**src/rtl/qspi_flash_responder_if.sv**
```systemverilog
// Bus bundle between a QSPI flash responder and its controller/backing store.
// The slave modport is the responder's view; master is the driving side.
interface qspi_flash_responder_if #(
   parameter int ADDR_BITS = 24
);
   logic                 spi_clk;
   logic                 spi_select;
   logic [3:0]           spi_data_in;
   logic [3:0]           spi_data_out;
   logic [3:0]           spi_data_oe;
   logic [ADDR_BITS-1:0] mem_addr;
   logic                 mem_rd;
   logic [7:0]           mem_rdata;
   logic                 cont_mode;

   modport slave (
      input  spi_clk, spi_select, spi_data_in, mem_rdata,
      output spi_data_out, spi_data_oe, mem_addr, mem_rd, cont_mode
   );

   modport master (
      output spi_clk, spi_select, spi_data_in, mem_rdata,
      input  spi_data_out, spi_data_oe, mem_addr, mem_rd, cont_mode
   );
endinterface

```
**src/rtl/qspi_flash_responder.sv**
```systemverilog
// Flash-side responder for Fast Read Quad I/O (0xEB) with continuous-read mode.
// spi_clk is oversampled by clk; inputs taken on SPI rise, outputs driven on SPI fall.
module qspi_flash_responder #(
   parameter int ADDR_BITS    = 24,
   parameter int DUMMY_CYCLES = 4
) (
   input  logic                clk,
   input  logic                rstn,
   qspi_flash_responder_if.slave bus
);

   localparam int CNT_W = (DUMMY_CYCLES > 7) ? $clog2(DUMMY_CYCLES + 1) : 3;
   localparam logic [CNT_W-1:0] CMD_LAST   = CNT_W'(7);
   localparam logic [CNT_W-1:0] ADDR_LAST  = CNT_W'(5);
   localparam logic [CNT_W-1:0] DUMMY_LAST = CNT_W'(DUMMY_CYCLES);

   typedef enum logic [2:0] {
      IDLE,
      CMD,
      ADDR,
      MODE,
      DUMMY,
      DATA,
      IGNORE
   } state_t;

   state_t               state_q, state_n;
   logic [CNT_W-1:0]     cnt_q, cnt_n;
   logic                 cont_q, cont_n;
   logic [3:0]           out_q, out_n;
   logic [3:0]           oe_q, oe_n;
   logic [ADDR_BITS-1:0] addr_q, addr_n;
   logic                 rd_q, rd_n;
   logic                 half_q, half_n;
   logic                 rd_vld_p1;
   logic                 spi_clk_q;
   logic [19:0]          sh_q, sh_n;
   logic [7:0]           byte_q;
   logic [7:0]           cur_byte;
   logic [23:0]          addr_full;
   logic                 rise, fall;

   assign rise = bus.spi_clk & ~spi_clk_q;
   assign fall = ~bus.spi_clk & spi_clk_q;

   // Fetched byte may arrive in the same clk as the fall that needs it.
   assign cur_byte  = rd_vld_p1 ? bus.mem_rdata : byte_q;
   assign addr_full = {sh_q, bus.spi_data_in};

   always_comb begin
      state_n = state_q;
      cnt_n   = cnt_q;
      sh_n    = sh_q;
      cont_n  = cont_q;
      out_n   = out_q;
      oe_n    = oe_q;
      addr_n  = addr_q;
      rd_n    = 1'b0;
      half_n  = half_q;

      if (bus.spi_select) begin
         state_n = IDLE;
         oe_n    = 4'h0;
         cnt_n   = '0;
      end else begin
         unique case (state_q)
            IDLE: begin
               cnt_n   = '0;
               sh_n    = '0;
               state_n = cont_q ? ADDR : CMD;
            end
            CMD: if (rise) begin
               sh_n  = {sh_q[18:0], bus.spi_data_in[0]};
               cnt_n = cnt_q + 1'b1;
               if (cnt_q == CMD_LAST) begin
                  cnt_n = '0;
                  if ({sh_q[6:0], bus.spi_data_in[0]} == 8'hEB) begin
                     state_n = ADDR;
                  end else begin
                     state_n = IGNORE;
                     cont_n  = 1'b0;
                  end
               end
            end
            ADDR: if (rise) begin
               sh_n  = {sh_q[15:0], bus.spi_data_in};
               cnt_n = cnt_q + 1'b1;
               if (cnt_q == ADDR_LAST) begin
                  addr_n  = ADDR_BITS'(addr_full);
                  rd_n    = 1'b1;
                  cnt_n   = '0;
                  state_n = MODE;
               end
            end
            MODE: if (rise) begin
               if (cnt_q == '0) begin
                  sh_n  = {sh_q[15:0], bus.spi_data_in};
                  cnt_n = CNT_W'(1);
               end else begin
                  // sh_q[1:0] holds mode bits [5:4] from the high nibble.
                  cont_n  = (sh_q[1:0] == 2'b10);
                  cnt_n   = '0;
                  state_n = DUMMY;
               end
            end
            DUMMY: begin
               if (rise && cnt_q != DUMMY_LAST) begin
                  cnt_n = cnt_q + 1'b1;
               end
               if (fall && cnt_q == DUMMY_LAST) begin
                  out_n   = cur_byte[7:4];
                  oe_n    = 4'hF;
                  half_n  = 1'b1;
                  state_n = DATA;
               end
            end
            DATA: begin
               if (fall) begin
                  out_n  = half_q ? cur_byte[3:0] : cur_byte[7:4];
                  half_n = ~half_q;
               end
               // Low nibble consumed: prefetch the next byte before the next fall.
               if (rise && !half_q) begin
                  addr_n = addr_q + 1'b1;
                  rd_n   = 1'b1;
               end
            end
            IGNORE: oe_n = 4'h0;
            default: state_n = IDLE;
         endcase
      end
   end

   always_ff @(posedge clk or negedge rstn) begin
      if (!rstn) begin
         state_q   <= IDLE;
         cnt_q     <= '0;
         cont_q    <= 1'b0;
         out_q     <= 4'h0;
         oe_q      <= 4'h0;
         addr_q    <= '0;
         rd_q      <= 1'b0;
         half_q    <= 1'b0;
         rd_vld_p1 <= 1'b0;
         spi_clk_q <= 1'b0;
      end else begin
         state_q   <= state_n;
         cnt_q     <= cnt_n;
         cont_q    <= cont_n;
         out_q     <= out_n;
         oe_q      <= oe_n;
         addr_q    <= addr_n;
         rd_q      <= rd_n;
         half_q    <= half_n;
         rd_vld_p1 <= rd_q;
         spi_clk_q <= bus.spi_clk;
      end
   end

   // p1: read data returns one clk after the strobe
   always_ff @(posedge clk) begin
      sh_q <= sh_n;
      if (rd_vld_p1) begin
         byte_q <= bus.mem_rdata;
      end
   end

   assign bus.spi_data_out = out_q;
   assign bus.spi_data_oe  = oe_q;
   assign bus.mem_addr     = addr_q;
   assign bus.mem_rd       = rd_q;
   assign bus.cont_mode    = cont_q;

endmodule

```
**src/flat_wrapper.sv**
```systemverilog
// flat-port wrapper written by rule: the top's interface ports become plain ports
module qspi_flash_responder_flat 
#(
   parameter int ADDR_BITS    = 24,
   parameter int DUMMY_CYCLES = 4
)
  (clk, rstn, bus_spi_clk, bus_spi_select, bus_spi_data_in, bus_mem_rdata, bus_spi_data_out, bus_spi_data_oe, bus_mem_addr, bus_mem_rd, bus_cont_mode);
  qspi_flash_responder_if #(.ADDR_BITS(ADDR_BITS)) bus_i ();
  input  logic clk;
  input  logic rstn;
  input wire logic [$bits(bus_i.spi_clk)-1:0] bus_spi_clk;
  input wire logic [$bits(bus_i.spi_select)-1:0] bus_spi_select;
  input wire logic [$bits(bus_i.spi_data_in)-1:0] bus_spi_data_in;
  input wire logic [$bits(bus_i.mem_rdata)-1:0] bus_mem_rdata;
  output wire logic [$bits(bus_i.spi_data_out)-1:0] bus_spi_data_out;
  output wire logic [$bits(bus_i.spi_data_oe)-1:0] bus_spi_data_oe;
  output wire logic [$bits(bus_i.mem_addr)-1:0] bus_mem_addr;
  output wire logic [$bits(bus_i.mem_rd)-1:0] bus_mem_rd;
  output wire logic [$bits(bus_i.cont_mode)-1:0] bus_cont_mode;
  assign bus_i.spi_clk = bus_spi_clk;
  assign bus_i.spi_select = bus_spi_select;
  assign bus_i.spi_data_in = bus_spi_data_in;
  assign bus_i.mem_rdata = bus_mem_rdata;
  assign bus_spi_data_out = bus_i.spi_data_out;
  assign bus_spi_data_oe = bus_i.spi_data_oe;
  assign bus_mem_addr = bus_i.mem_addr;
  assign bus_mem_rd = bus_i.mem_rd;
  assign bus_cont_mode = bus_i.cont_mode;
  qspi_flash_responder #(.ADDR_BITS(ADDR_BITS), .DUMMY_CYCLES(DUMMY_CYCLES)) u_core (.clk(clk), .rstn(rstn), .bus(bus_i));
endmodule
```
**config.mk**
```make
export PLATFORM = ihp-sg13g2
export DESIGN_NAME = qspi_flash_responder_flat
export DESIGN_NICKNAME = d
export VERILOG_FILES = /design/src/rtl/qspi_flash_responder_if.sv /design/src/rtl/qspi_flash_responder.sv /design/src/flat_wrapper.sv
export SDC_FILE = /design/constraint.sdc
export NUM_CORES = 1
export LEC_CHECK = 0
export BUFFER_PORTS_ARGS = -buffer_cell sg13g2_buf_2
export CAP_MARGIN = 20
export CORE_MARGIN = 24
export CORE_UTILIZATION = 30
export CTS_BUF_LIST = sg13g2_buf_4 sg13g2_buf_8 sg13g2_buf_16
export CTS_CLUSTER_SIZE = 4
export DETAILED_ROUTE_END_ITERATION = 12
export HOLD_SLACK_MARGIN = 0.06
export SLEW_MARGIN = 25
export SYNTH_ARGS = -nofsm -noshare
export SYNTH_HDL_FRONTEND = slang
export SYNTH_SLANG_ARGS = --single-unit
```
**constraint.sdc**
```tcl
create_clock -name clk -period 1.35 [get_ports clk]
set_clock_uncertainty 0.05 [all_clocks]
set_input_delay 0 -clock clk [delete_from_list [all_inputs] [get_ports clk]]
set_output_delay 0 -clock clk [all_outputs]
set_load 0.01 [all_outputs]
```
==> results of run 1 <==
==> sequential cells by signal, summed over array words and instances (netlist names) <==
signal	cells
u_core.bus.mem_addr	24
u_core.sh_q	20
u_core.byte_q	8
u_core.bus.spi_data_out	4
u_core.cnt_q	3
u_core.state_q	3
u_core.bus.cont_mode	1
u_core.bus.mem_rd	1
u_core.bus.spi_data_oe	1
u_core.half_q	1
u_core.rd_vld_p1	1
u_core.spi_clk_q	1
==> cell usage after synthesis <==
library cell / count
buf_2: 12
or4_1: 4
mux2_1: 18
a221oi_1: 3
nand4_1: 11
dfrbpq_1: 68
a21o_1: 9
nor2b_1: 5
buf_8: 4
or2_1: 9
nor2_1: 15
nand3_1: 20
buf_4: 11
o21ai_1: 65
and4_1: 5
tiehi: 1
buf_1: 17
nor2b_2: 1
and2_1: 8
and3_1: 1
inv_2: 1
nor3_2: 1
nor4_2: 1
nand2b_1: 12
inv_4: 1
nand2_2: 1
nand2_1: 36
a22oi_1: 32
nor4_1: 2
inv_1: 16
nand3b_1: 6
a21oi_1: 38
nor3_1: 11
xnor2_1: 1
or3_1: 1
==> metrics by stage <==
stage / cell area (sq um) / total power [mW] / hold slack, ns
6_report: 9070 / 8.33 / 0.149
5_1_grt: 9070 / 8.75 / 0.144
4_1_cts: 9010 / 8.37 / 0.148
3_5_place_dp: 7950 / 5.78 / 0.0615
3_3_place_gp: 7950 / 5.71 / 0.0613
2_1_floorplan: 7300 / 5.00 / -0.0178
==> layout make-up <==
type | instances | area, sq um | share of cell area (%)
flip-flops and latches | 68 | 3330 | 36.7
multi-input cells | 316 | 3190 | 35.1
repair buffers | 151 | 1430 | 15.8
clock buffers | 17 | 749 | 8.26
tie cells | 28 | 203 | 2.24
inverters | 18 | 105 | 1.16
clock inverters | 12 | 65.3 | 0.720
==> logic make-up (layout without fill, tap and decap cells) <==
logic type	count (synthesis)	after routing	share of synthesized area, %
DFF	68	68	46.9
xor gates and xnor gates	1	1	0.204
AOI/OAI and AO/OA	147	147	20.3
buffers and inverters	62	198	8.32
other	1	28	0.102
muxes	18	18	4.60
and+or+nand+nor	150	150	19.6
==> worst reg2reg max path, stage by stage (launching register included) <==
cell      delay (ns)
dfrbpq_1        0.22
nor2b_1         0.17
and2_2          0.17
buf_2           0.13
buf_2           0.14
nand3_1         0.11
o21ai_1         0.08
a21oi_1         0.10
==> routing by layer <==
metal / share of wire [%] / track usage [%] / up-vias
Metal1: - / - / 1944
Metal5: 0.15 / 0 / -
Metal4: 5.1 / 0.0956 / 7
Metal3: 43 / 7.60 / 130
Metal2: 52 / 13.4 / 1728
==> power by group through the flow <==
stage | combinational [mW] | clock, mW | sequential (mW)
global placement | 1.89 | 0 | 3.82
finish | 1.99 | 2.53 | 3.81
CTS | 1.99 | 2.57 | 3.81
detailed placement | 1.95 | 0 | 3.83
floorplan | 1.18 | 0 | 3.82
global route | 2.22 | 2.66 | 3.87
==> final timing paths <==
| check | slack, ns | to | from | depth (start not counted) |
|---|---|---|---|---|
| max reg2reg | 0.06 | u_core.bus.mem_addr[13] | u_core.state_q[0] | 7 |
| min in group asynchronous | 0.25 | u_core.bus.mem_addr[15] | rstn | 2 |
| min reg2reg | 0.16 | u_core.rd_vld_p1 | u_core.bus.mem_rd | 0 |
| max | 0.06 | u_core.bus.mem_addr[13] | u_core.state_q[0] | 7 |
| max in group asynchronous | 0.59 | u_core.cnt_q[0] | rstn | 4 |
| min | 0.15 | u_core.spi_clk_q | bus_spi_clk | 2 |
==> timing repair <==
item | 4_1_cts | 5_1_grt
endpoints found under the setup margin | 0 | 30
endpoints found under the hold margin | 38 | 0
setup buffers | 0 | 3
hold buffers | 15 | 0
resized for setup | 0 | 10
==> impl_results.md, run 1 <==
- Synth cell types: 35
- Max Root-Sink Buffers: 2
- Io pins: 50
- Vias: ~3,800
- Total CTS buffers: 17
- CP max stage delay: around 0.22 ns
- Comb pwr share: a little under a quarter
- Switching part of the total: about a quarter
- Core ar.: around 0.023 sq mm
- Filler instances: between 1,000 and 1,500
- P per Cell Area: ~900 mW/mm^2
- Global route overflow: 0
- Fmax: 775 MHz
- Dpl hpwl: around 12,000 um
- First-pass GRT wire length: roughly 25,000 um
- Metal4 WL: around 790 um
- Net Switching: 2.18 mW
- Max IR drop VDD: roughly 6500 uV
- Sequential cell area fraction in the yosys report: a little under half
- Worst Hold Class: input pin to register
- Vias in the first global route: around 3,800
- Worst slack, placed: a little over 0.05 ns
- Clock sink total: 68
- Top post-synthesis cells by area: dfrbpq_1, o21ai_1, a22oi_1, a21oi_1, mux2_1
- PnR worst setup slack: 0.0600 ns
- Vias/cell: approximately 6.2
- Setup crit start kind: register
- Worst-skew pair later-pin latency: a little under 0.3 ns
- Critical Path Fanout Max: 8
- Well Taps: 0
- Area growth, synth to finish: 27.7%
- Wire length on Metal2: 8130 um
- Critical path's slowest cell: dfrbpq_1
- Pins Over Slew Limit: 0
- Largest net degree at the start of global routing: 17
- Most frequent cells in the layout: dfrbpq_1, buf_2, o21ai_1, buf_1, a21oi_1
- Clock power share: around 30%
- Tcrit/Tclk final: 95.6%
- Most area-hungry cell type in the Yosys netlist: dfrbpq_1
- Initial antenna violation count: 0
- Synthesized area: ~0.0071 sq mm
- Failing checks: fanout limit
- Leak Pwr: 942 nW
- Flip-flop and latch count after synthesis: 68
- DRT iter0 DRCs: 229
- Final ANT Viol Nets: 0
- Top-area cell type share of the netlist area: between 40% and 50%
- DRC errors left: 0
- Critical Path Sink Type: register
- Row count: 40
- Most common cell after layout, fill and taps aside: dfrbpq_1
- Layout Cells excl Fill: 610
- RSZ-0062 raised after global routing: yes
- Die H: 202 um
- Layout Nets: 616
- WL final: about 16,000 um
- Final hold vios: 0
- Die Wd: approximately 200 um
- Avg Inst Size Synth: approximately 16 sq um
- DRT Pass-1 Iters: 4
- Setup TNS: 0 ns
- Antenna diode count: 0
- Status: complete, but fails checks
- Internal power: 6.15 mW
- CP most frequent cell: buf_2
- Initial Util: a little under a third
- Crit-path leading delay family: simple AND/OR/NAND/NOR gates
- WP data required: between 1 and 1.5 ns
- Worst Path Buf+Inv: 2
- Post-layout util: approximately two fifths
- Rel. slew slack: around 88%
- Clock root cell: buf_8
- Final RePlAce weighted congestion: about 0.49
- Die Area: just over 0.04 sq mm
- Min Tclk post-route: approximately 1.3 ns
- Max-fanout violation count: 1
- Yosys Warn Count: 1
- Tightest Pin Transition: 0.293 ns
- H-Tree Depth: 4
- CTS tree: built
- Share of cells above drive strength 1: between 15 and 20%
- Cell breakdown of the critical path: nor2b_1 -> and2_2 -> buf_2 -> buf_2 -> nand3_1 -> o21ai_1 -> a21oi_1
- Max-cap violations: 0
- Synth Instances: approximately 450
- Clk slew on worst S/H paths: 0.03 ns
- Crit path DAT: between 1 and 1.5 ns
- Placed cells: approximately 560
- Register share of total power: 45.7%
- Setup violations, final: 0
- Total track usage: slightly above 5%
- IO Port Bufs: 49
- Metal3 wire len: between 6000 and 7000 um
- Crit Path Category: register to register
- DR WL/cell: approximately 26 um
Power figures use the tool's default switching activity.
==> run 2: changes to the inputs <==
--- a/config.mk
+++ b/config.mk
@@ -5,10 +5,11 @@
 export SDC_FILE = /design/constraint.sdc
 export NUM_CORES = 1
 export LEC_CHECK = 0
+export ABC_AREA = 1
 export BUFFER_PORTS_ARGS = -buffer_cell sg13g2_buf_2
 export CAP_MARGIN = 20
 export CORE_MARGIN = 24
-export CORE_UTILIZATION = 30
+export CORE_UTILIZATION = 35
 export CTS_BUF_LIST = sg13g2_buf_4 sg13g2_buf_8 sg13g2_buf_16
 export CTS_CLUSTER_SIZE = 4
 export DETAILED_ROUTE_END_ITERATION = 12
==> impl_results.md, run 2 <==
- Hold Crit Endpoint: u_core.bus.mem_addr[1]
- Pins Over Slew Limit: 0 (unchanged)
- P per Cell Area: 954 mW/mm^2 (+3.9%)
- Die Wd: 185 um (-8.5%)
- Clock sink total: 68 (unchanged)
- Total track usage: 6.05% (+0.94 points)
- Layout Cells excl Fill: 666 (+9.2%)
- H-Tree Depth: 4 (unchanged)
- Final ANT Viol Nets: 0 (unchanged)
- IO Port Bufs: 49 (unchanged)
- Wire length on Metal2: 8240 um (+1.4%)
- Tightest Pin Transition: 0.327 ns (+0.0338 ns)
- Synth cell count leaders: nand2_1, dfrbpq_1, o21ai_1
- Worst slack, placed: -0.210 ns (-0.260 ns)
- Placed cells: 593 (+5.3%)
- Worst Hold Class: input pin to register
- Worst r2r path cells: 13 (+6)
- Metal3 wire len: 6240 um (-7.5%)
- Avg Inst Size Synth: 14.5 sq um (-9.0%)
- Most frequent cells in the layout: buf_1, nand2_1, buf_2
- WL final: 15,100 um (-3.8%)
- Flip-flop and latch count after synthesis: 68 (unchanged)
- Layout Nets: 669 (+8.6%)
- Setup violations, final: 10 (+10)
- Vias/cell: 5.70 (-8.7%)
- Top-area cell type share of the netlist area: 50.9% (+4.0 points)
- Core ar.: 0.0180 sq mm (-22%)
- Post-layout util: 52.0% (+13 points)
- DRT Pass-1 Iters: 5 (+1)
- Share of cells above drive strength 1: 21.8% (+6.0 points)
- Area growth, synth to finish: 43.2%
- Initial antenna violation count: 0 (unchanged)
- Tcrit/Tclk final: 114% (+18 points)
- Synth cell types: 25 (-29%)
- Max-cap violations: 0 (unchanged)
- Vias: 3,795 (-0.37%)
- Well Taps: 0 (unchanged)
- RSZ-0062 raised after global routing: yes
- Crit Path Category: register to register
- Most area-hungry cell type in the Yosys netlist: dfrbpq_1
- WP data required: 1.64 ns (+0.17 ns)
- DRT iter0 DRCs: 262 (+14%)
- Max-fanout violation count: 1 (unchanged)
- Final hold vios: 0 (unchanged)
- Antenna diode count: 0 (unchanged)
- Status: complete, but fails checks
- Critical Path Fanout Max: 7 (-1)
- Top post-synthesis cells by area: dfrbpq_1, nand2_1, o21ai_1, a21oi_1, inv_1
- Rel. slew slack: 87.0% (-1.3 points)
- Post-synth top flop: dfrbpq_1
- Min Tclk post-route: 1.54 ns (+0.246 ns)
- Yosys Warn Count: 1 (unchanged)
- First-pass GRT wire length: 23,800 um (-3.8%)
- R2R Setup Slk: -0.19 ns (-0.25 ns)
- Max IR drop VDD: 31,000 uV (+380%)
- PnR worst setup slack: -0.186 ns (-0.246 ns)
- Final RePlAce weighted congestion: 0.481 (-0.95%)
- Die Area: 0.0341 sq mm (-16%)
- Total CTS buffers: 17 (unchanged)
- Global route overflow: 0 (unchanged)
- Worst-skew pair later-pin latency: 0.45 ns (+0.16 ns)
- Critical Path Sink Type: register
- DR WL/cell: 22.7 um (-12%)
- CTS tree: built
- Max FFs per register: 24 (unchanged)
- Initial Util: 36.3% (+5.7 points)
- Row count: 35 (-13%)
- Clock root cell: buf_4
- Synth Instances: 452 (+1.1%)
- Io pins: 50 (unchanged)
- Setup crit start kind: register
- DRC errors left: 0 (unchanged)
- Most common cell after layout, fill and taps aside: buf_1
- Reg-to-reg startpoint: u_core.bus.mem_addr[1]
- WHS Path Cells: 4 (+2)
- Reg2reg end: u_core.bus.mem_addr[23]
- Vias in the first global route: 3,804 (+0.88%)
- Top-count cell post-synth: nand2_1
- Die H: 185 um (-8.5%)
- Failing checks: fanout limit, setup timing
- Setup crit start: u_core.bus.mem_addr[1]
- Sequential cell area fraction in the yosys report: 50.9% (+4.0 points)
- Crit path DAT: 1.83 ns (+0.42 ns)
- Filler instances: 1,012 (-30%)
- Metal4 WL: 624 um (-21%)
- Largest net degree at the start of global routing: 17 (unchanged)
- Dpl hpwl: 11,000 um (-9.2%)
- Max Root-Sink Buffers: 2 (unchanged)
- Clk slew on worst S/H paths: 0.03 ns (about the same)
- Fmax: 651 MHz (-16%)
- Worst hold path startpoint: bus_spi_data_in[1]
- Leak Pwr: 609 nW (-35%)
- Synthesized area: 0.00654 sq mm (-7.9%)
[run 2: cell types whose count changed after synthesis, moves of 10 or more]
cell / delta
mux2_1: -14
nand2_1: +41
inv_1: +41
nor2_1: +21
buf_4: -10
buf_2: -10
[run 2: power breakdown]
| part | internal [mW] | switching, mW | total [mW] |
|---|---|---|---|
| registers | 3.65 | 0.348 | 4.00 |
| clock network | 1.84 | 0.757 | 2.60 |
| logic | 1.05 | 1.30 | 2.35 |
| total | 6.54 | 2.41 | 8.94 |
[run 2: metal layers]
| layer | vias up | part of all wire (%) | GRT usage, % |
|---|---|---|---|
| Metal1 | 1969 | - | - |
| Metal2 | 1700 | 55 | 15.5 |
| Metal3 | 126 | 41 | 9.13 |
| Metal4 | 0 | 4.1 | 0.344 |
| Metal5 | - | 0 | 0 |
[run 2: final cells by class]
cell class	count	area (sq um)	area share (%)
Clock inverter	15	81.6	0.871
Clock buffer	17	740	7.90
Multi-Input combinational cell	303	2840	30.3
Tie cell	28	203	2.17
Inverter	57	341	3.64
Sequential cell	68	3340	35.7
Timing Repair Buffer	178	1820	19.5
[run 2: logic make-up (layout without fill, tap and decap cells)]
family	count (synthesis)	after routing	synth area share (%)
AOI/OAI and AO/OA	131	131	19.1
muxes	4	4	1.11
buffers and inverters	80	267	7.46
and+or+nand+nor	165	165	20.6
DFF	68	68	50.9
other	1	28	0.111
xor gates and xnor gates	3	3	0.666
[run 2: worst max-delay path by stage]
stage	slack (ns)	end
finish	-0.19	u_core.bus.mem_addr[23]
global route	-0.33	u_core.bus.mem_addr[23]
CTS	-0.18	u_core.bus.mem_addr[23]
detailed placement	-0.21	u_core.bus.mem_addr[19]
global placement	-0.16	u_core.bus.mem_addr[6]
floorplan	-0.25	u_core.bus.mem_addr[23]
[run 2: critical path, cell delays in order (launching register included)]
cell and delay (ns):
dfrbpq_2 0.19, nand2_2 0.06, nor3_2 0.09, nand4_1 0.17, nor3_2 0.12, nand4_1 0.11
buf_2 0.11, nor3_2 0.09, buf_8 0.11, nand3_1 0.10, nand2_1 0.06, nand3_1 0.07
nand2_1 0.05, nand2_1 0.04
[run 2: repair_timing]
item	4_1_cts	5_1_grt
pin swaps	6	18
resized for setup	15	52
endpoints found under the setup margin	38	51
endpoints found under the hold margin	63	0
setup buffers	12	14
hold buffers	21	0
[run 2: per-stage QoR]
stage	total power [mW]	hold slack [ns]	TNS (ns)	area (sq um)
3_5_place_dp	6.04	0.0597	-4.49	7750
2_1_floorplan	5.07	-0.0178	-1.77	6780
5_1_grt	9.42	0.0753	-3.11	9370
4_1_cts	8.77	0.0621	-1.61	9040
6_report	8.94	0.0782	-1.47	9370
3_3_place_gp	5.97	0.0535	-3.13	7750
==> run 3: changes to the inputs <==
--- a/config.mk
+++ b/config.mk
@@ -8,12 +8,16 @@
 export ABC_AREA = 1
 export BUFFER_PORTS_ARGS = -buffer_cell sg13g2_buf_2
 export CAP_MARGIN = 20
+export CELL_PAD_IN_SITES_DETAIL_PLACEMENT = 0
+export CELL_PAD_IN_SITES_GLOBAL_PLACEMENT = 1
 export CORE_MARGIN = 24
-export CORE_UTILIZATION = 35
+export CORE_UTILIZATION = 32
 export CTS_BUF_LIST = sg13g2_buf_4 sg13g2_buf_8 sg13g2_buf_16
 export CTS_CLUSTER_SIZE = 4
 export DETAILED_ROUTE_END_ITERATION = 12
 export HOLD_SLACK_MARGIN = 0.06
+export PLACE_DENSITY_LB_ADDON = 0.1
+export SETUP_SLACK_MARGIN = 0.1
 export SLEW_MARGIN = 25
 export SYNTH_ARGS = -nofsm -noshare
 export SYNTH_HDL_FRONTEND = slang
==> impl_results.md, run 3 (synthesis results as in run 2) <==
- Max IR drop VDD: 13,500 uV (-56%)
- Die Area: 0.0365 sq mm (+6.9%)
- Critical path depth: 13 (unchanged)
- DRT iter0 DRCs: 109 (-58%)
- Clock root cell: buf_8
- Die Wd: 191 um (+3.4%)
- Status: complete, but fails checks
- Most common cell after layout, fill and taps aside: buf_1
- Max FFs per register: 24 (unchanged)
- WL final: 15,400 um (+2.2%)
- Setup crit start kind: register
- DRT Pass-1 Iters: 4 (-1)
- Worst hold path startpoint: bus_spi_clk
- Total track usage: 5.63% (-0.42 points)
- Total CTS buffers: 17 (unchanged)
- Fmax: 644 MHz (-1.1%)
- Critical path's slowest cell: dfrbpq_2
- Max-cap violations: 0 (unchanged)
- Tcrit/Tclk final: 115% (+1.2 points)
- Worst r2r path cells: 13 (unchanged)
- Rel. slew slack: 89.2% (+2.2 points)
- Antenna diode count: 0 (unchanged)
- RSZ-0062 raised after global routing: yes
- Row count: 37 (+5.7%)
- Critical Path Sink Type: register
- Max Root-Sink Buffers: 2 (unchanged)
- Global route overflow: 0 (unchanged)
- Filler instances: 1,184 (+17%)
- Crit path DAT: 1.68 ns (-0.15 ns)
- First-pass GRT wire length: 23,600 um (-0.67%)
- Layout Nets: 674 (+0.75%)
- DR WL/cell: 23.0 um (+1.4%)
- Tightest Pin Transition: 0.271 ns (-0.0564 ns)
- PnR worst setup slack: -0.203 ns (-0.0165 ns)
- Well Taps: 0 (unchanged)
- Pins Over Slew Limit: 0 (unchanged)
- Vias: 3,739 (-1.5%)
- Largest net degree at the start of global routing: 17 (unchanged)
- Most frequent cells in the layout: buf_1, buf_2, nand2_1
- Reg2reg end: u_core.bus.mem_addr[23]
- Crit-path leading delay family: simple AND/OR/NAND/NOR gates
- Failing checks: fanout limit, setup timing
- Vias in the first global route: 3,820 (+0.42%)
- Worst-skew pair later-pin latency: 0.29 ns (-0.16 ns)
- H-Tree Depth: 4 (unchanged)
- Initial antenna violation count: 0 (unchanged)
- Final hold vios: 0 (unchanged)
- P per Cell Area: 951 mW/mm^2 (-0.37%)
- Min Tclk post-route: 1.55 ns (+0.0165 ns)
- Worst slack, placed: -0.144 ns (+0.0661 ns)
- Max-fanout violation count: 1 (unchanged)
- Reg-to-reg startpoint: u_core.bus.mem_addr[1]
- Crit Path Category: register to register
- Vias/cell: 5.57 (-2.2%)
- Final ANT Viol Nets: 0 (unchanged)
- WP data required: 1.47 ns (-0.17 ns)
- Core ar.: 0.0199 sq mm (+11%)
- Final RePlAce weighted congestion: 0.492 (+2.3%)
- Die H: 191 um (+3.4%)
- IO Port Bufs: 49 (unchanged)
- Placed cell area: 0.00781 sq mm (+0.75%)
- Share of cells above drive strength 1: 25.5% (+3.7 points)
- Setup violations, final: 13 (+3)
- WHS Path Cells: 2 (-2)
- Leak Pwr: 710 nW (+17%)
- CP max stage delay: 0.19 ns (about the same)
- Initial Util: 32.8% (-3.5 points)
- Hold Crit Endpoint: u_core.spi_clk_q
- Clock sink total: 68 (unchanged)
- Cell breakdown of the critical path: nand2_2 -> nor3_2 -> nand4_1 -> nor3_2 -> nand4_1 -> buf_4 -> nor3_2 -> buf_8 -> nand3_1 -> nand2_1 -> nand3_1 -> nand2_1 -> nand2_1
- Hold WS: 0.140 ns (+0.0616 ns)
- R2R Setup Slk: -0.20 ns (-0.02 ns)
- DRC errors left: 0 (unchanged)
- Critical Path Fanout Max: 7 (unchanged)
- Worst Path Buf+Inv: 2 (unchanged)
- Area growth, synth to finish: 48.2%
- Io pins: 50 (unchanged)
- Worst Hold Class: input pin to register
- Dpl hpwl: 11,400 um (+3.6%)
- Finished Cell Area: 0.00969 sq mm (+3.4%)
- CTS tree: built
- Clk slew on worst S/H paths: 0.03 ns (about the same)
## run 3: where the power goes
group / switching [mW] / total [mW] / internal [mW]
logic: 1.39 / 2.68 / 1.29
registers: 0.320 / 3.98 / 3.66
clock network: 0.756 / 2.56 / 1.80
total: 2.47 / 9.22 / 6.75
## run 3: metal layers
layer | vias to the layer above | routed length [um] | track usage [%]
Metal1 | 1979 | - | -
Metal2 | 1687 | 7930 | 13.1
Metal3 | 73 | 7230 | 9.72
Metal4 | 0 | 270 | 0.0736
Metal5 | - | 0 | 0
## run 3: worst register-to-register path, stage by stage, from the launching register on
cell and delay, ns:
dfrbpq_2 0.19, nand2_2 0.07, nor3_2 0.09, nand4_1 0.16, nor3_2 0.11, nand4_1 0.15
buf_4 0.12, nor3_2 0.09, buf_8 0.11, nand3_1 0.10, nand2_1 0.06, nand3_1 0.07
nand2_1 0.04, nand2_1 0.04
## run 3: final cells by class
class                      count  area (sq um)  share of cell area (%)
clock buffer                  17           749                    7.73
clock inverter                15          81.6                   0.842
inverter                      57           348                    3.59
multi-input combinational    303          2880                    29.7
sequential                    68          3340                    34.5
tie                           28           203                    2.10
timing repair buffer         183          2090                    21.5
## run 3: per-stage QoR
step	total power [mW]	cells	utilization [%]	setup TNS [ns]
CTS	8.88	653	45.9	-1.20
detailed placement	6.09	591	39.2	-1.27
finish	9.22	671	48.6	-1.76
floorplan	5.07	479	-	-1.77
global route	9.69	671	48.6	-3.70
global placement	6.10	591	39.2	-1.04
## run 3: how the worst max path moves through the flow
stage,end,slack (ns),startpoint
after floorplan,u_core.bus.mem_addr[23],-0.25,u_core.bus.mem_addr[1]
after global placement,u_core.bus.mem_addr[21],-0.13,u_core.bus.mem_addr[2]
after detailed placement,u_core.bus.mem_addr[20],-0.14,u_core.bus.mem_addr[1]
after CTS,u_core.bus.mem_addr[23],-0.15,u_core.bus.mem_addr[1]
after global routing,u_core.bus.mem_addr[23],-0.33,u_core.bus.mem_addr[1]
final,u_core.bus.mem_addr[23],-0.20,u_core.bus.mem_addr[1]
## run 3: timing repair
action / in CTS / in global routing
hold buffers: 15 / 0
hold endpoints to repair: 35 / 0
gates resized for setup: 39 / 61
pin swaps: 10 / 21
setup buffers: 15 / 18
setup endpoints to repair: 48 / 54
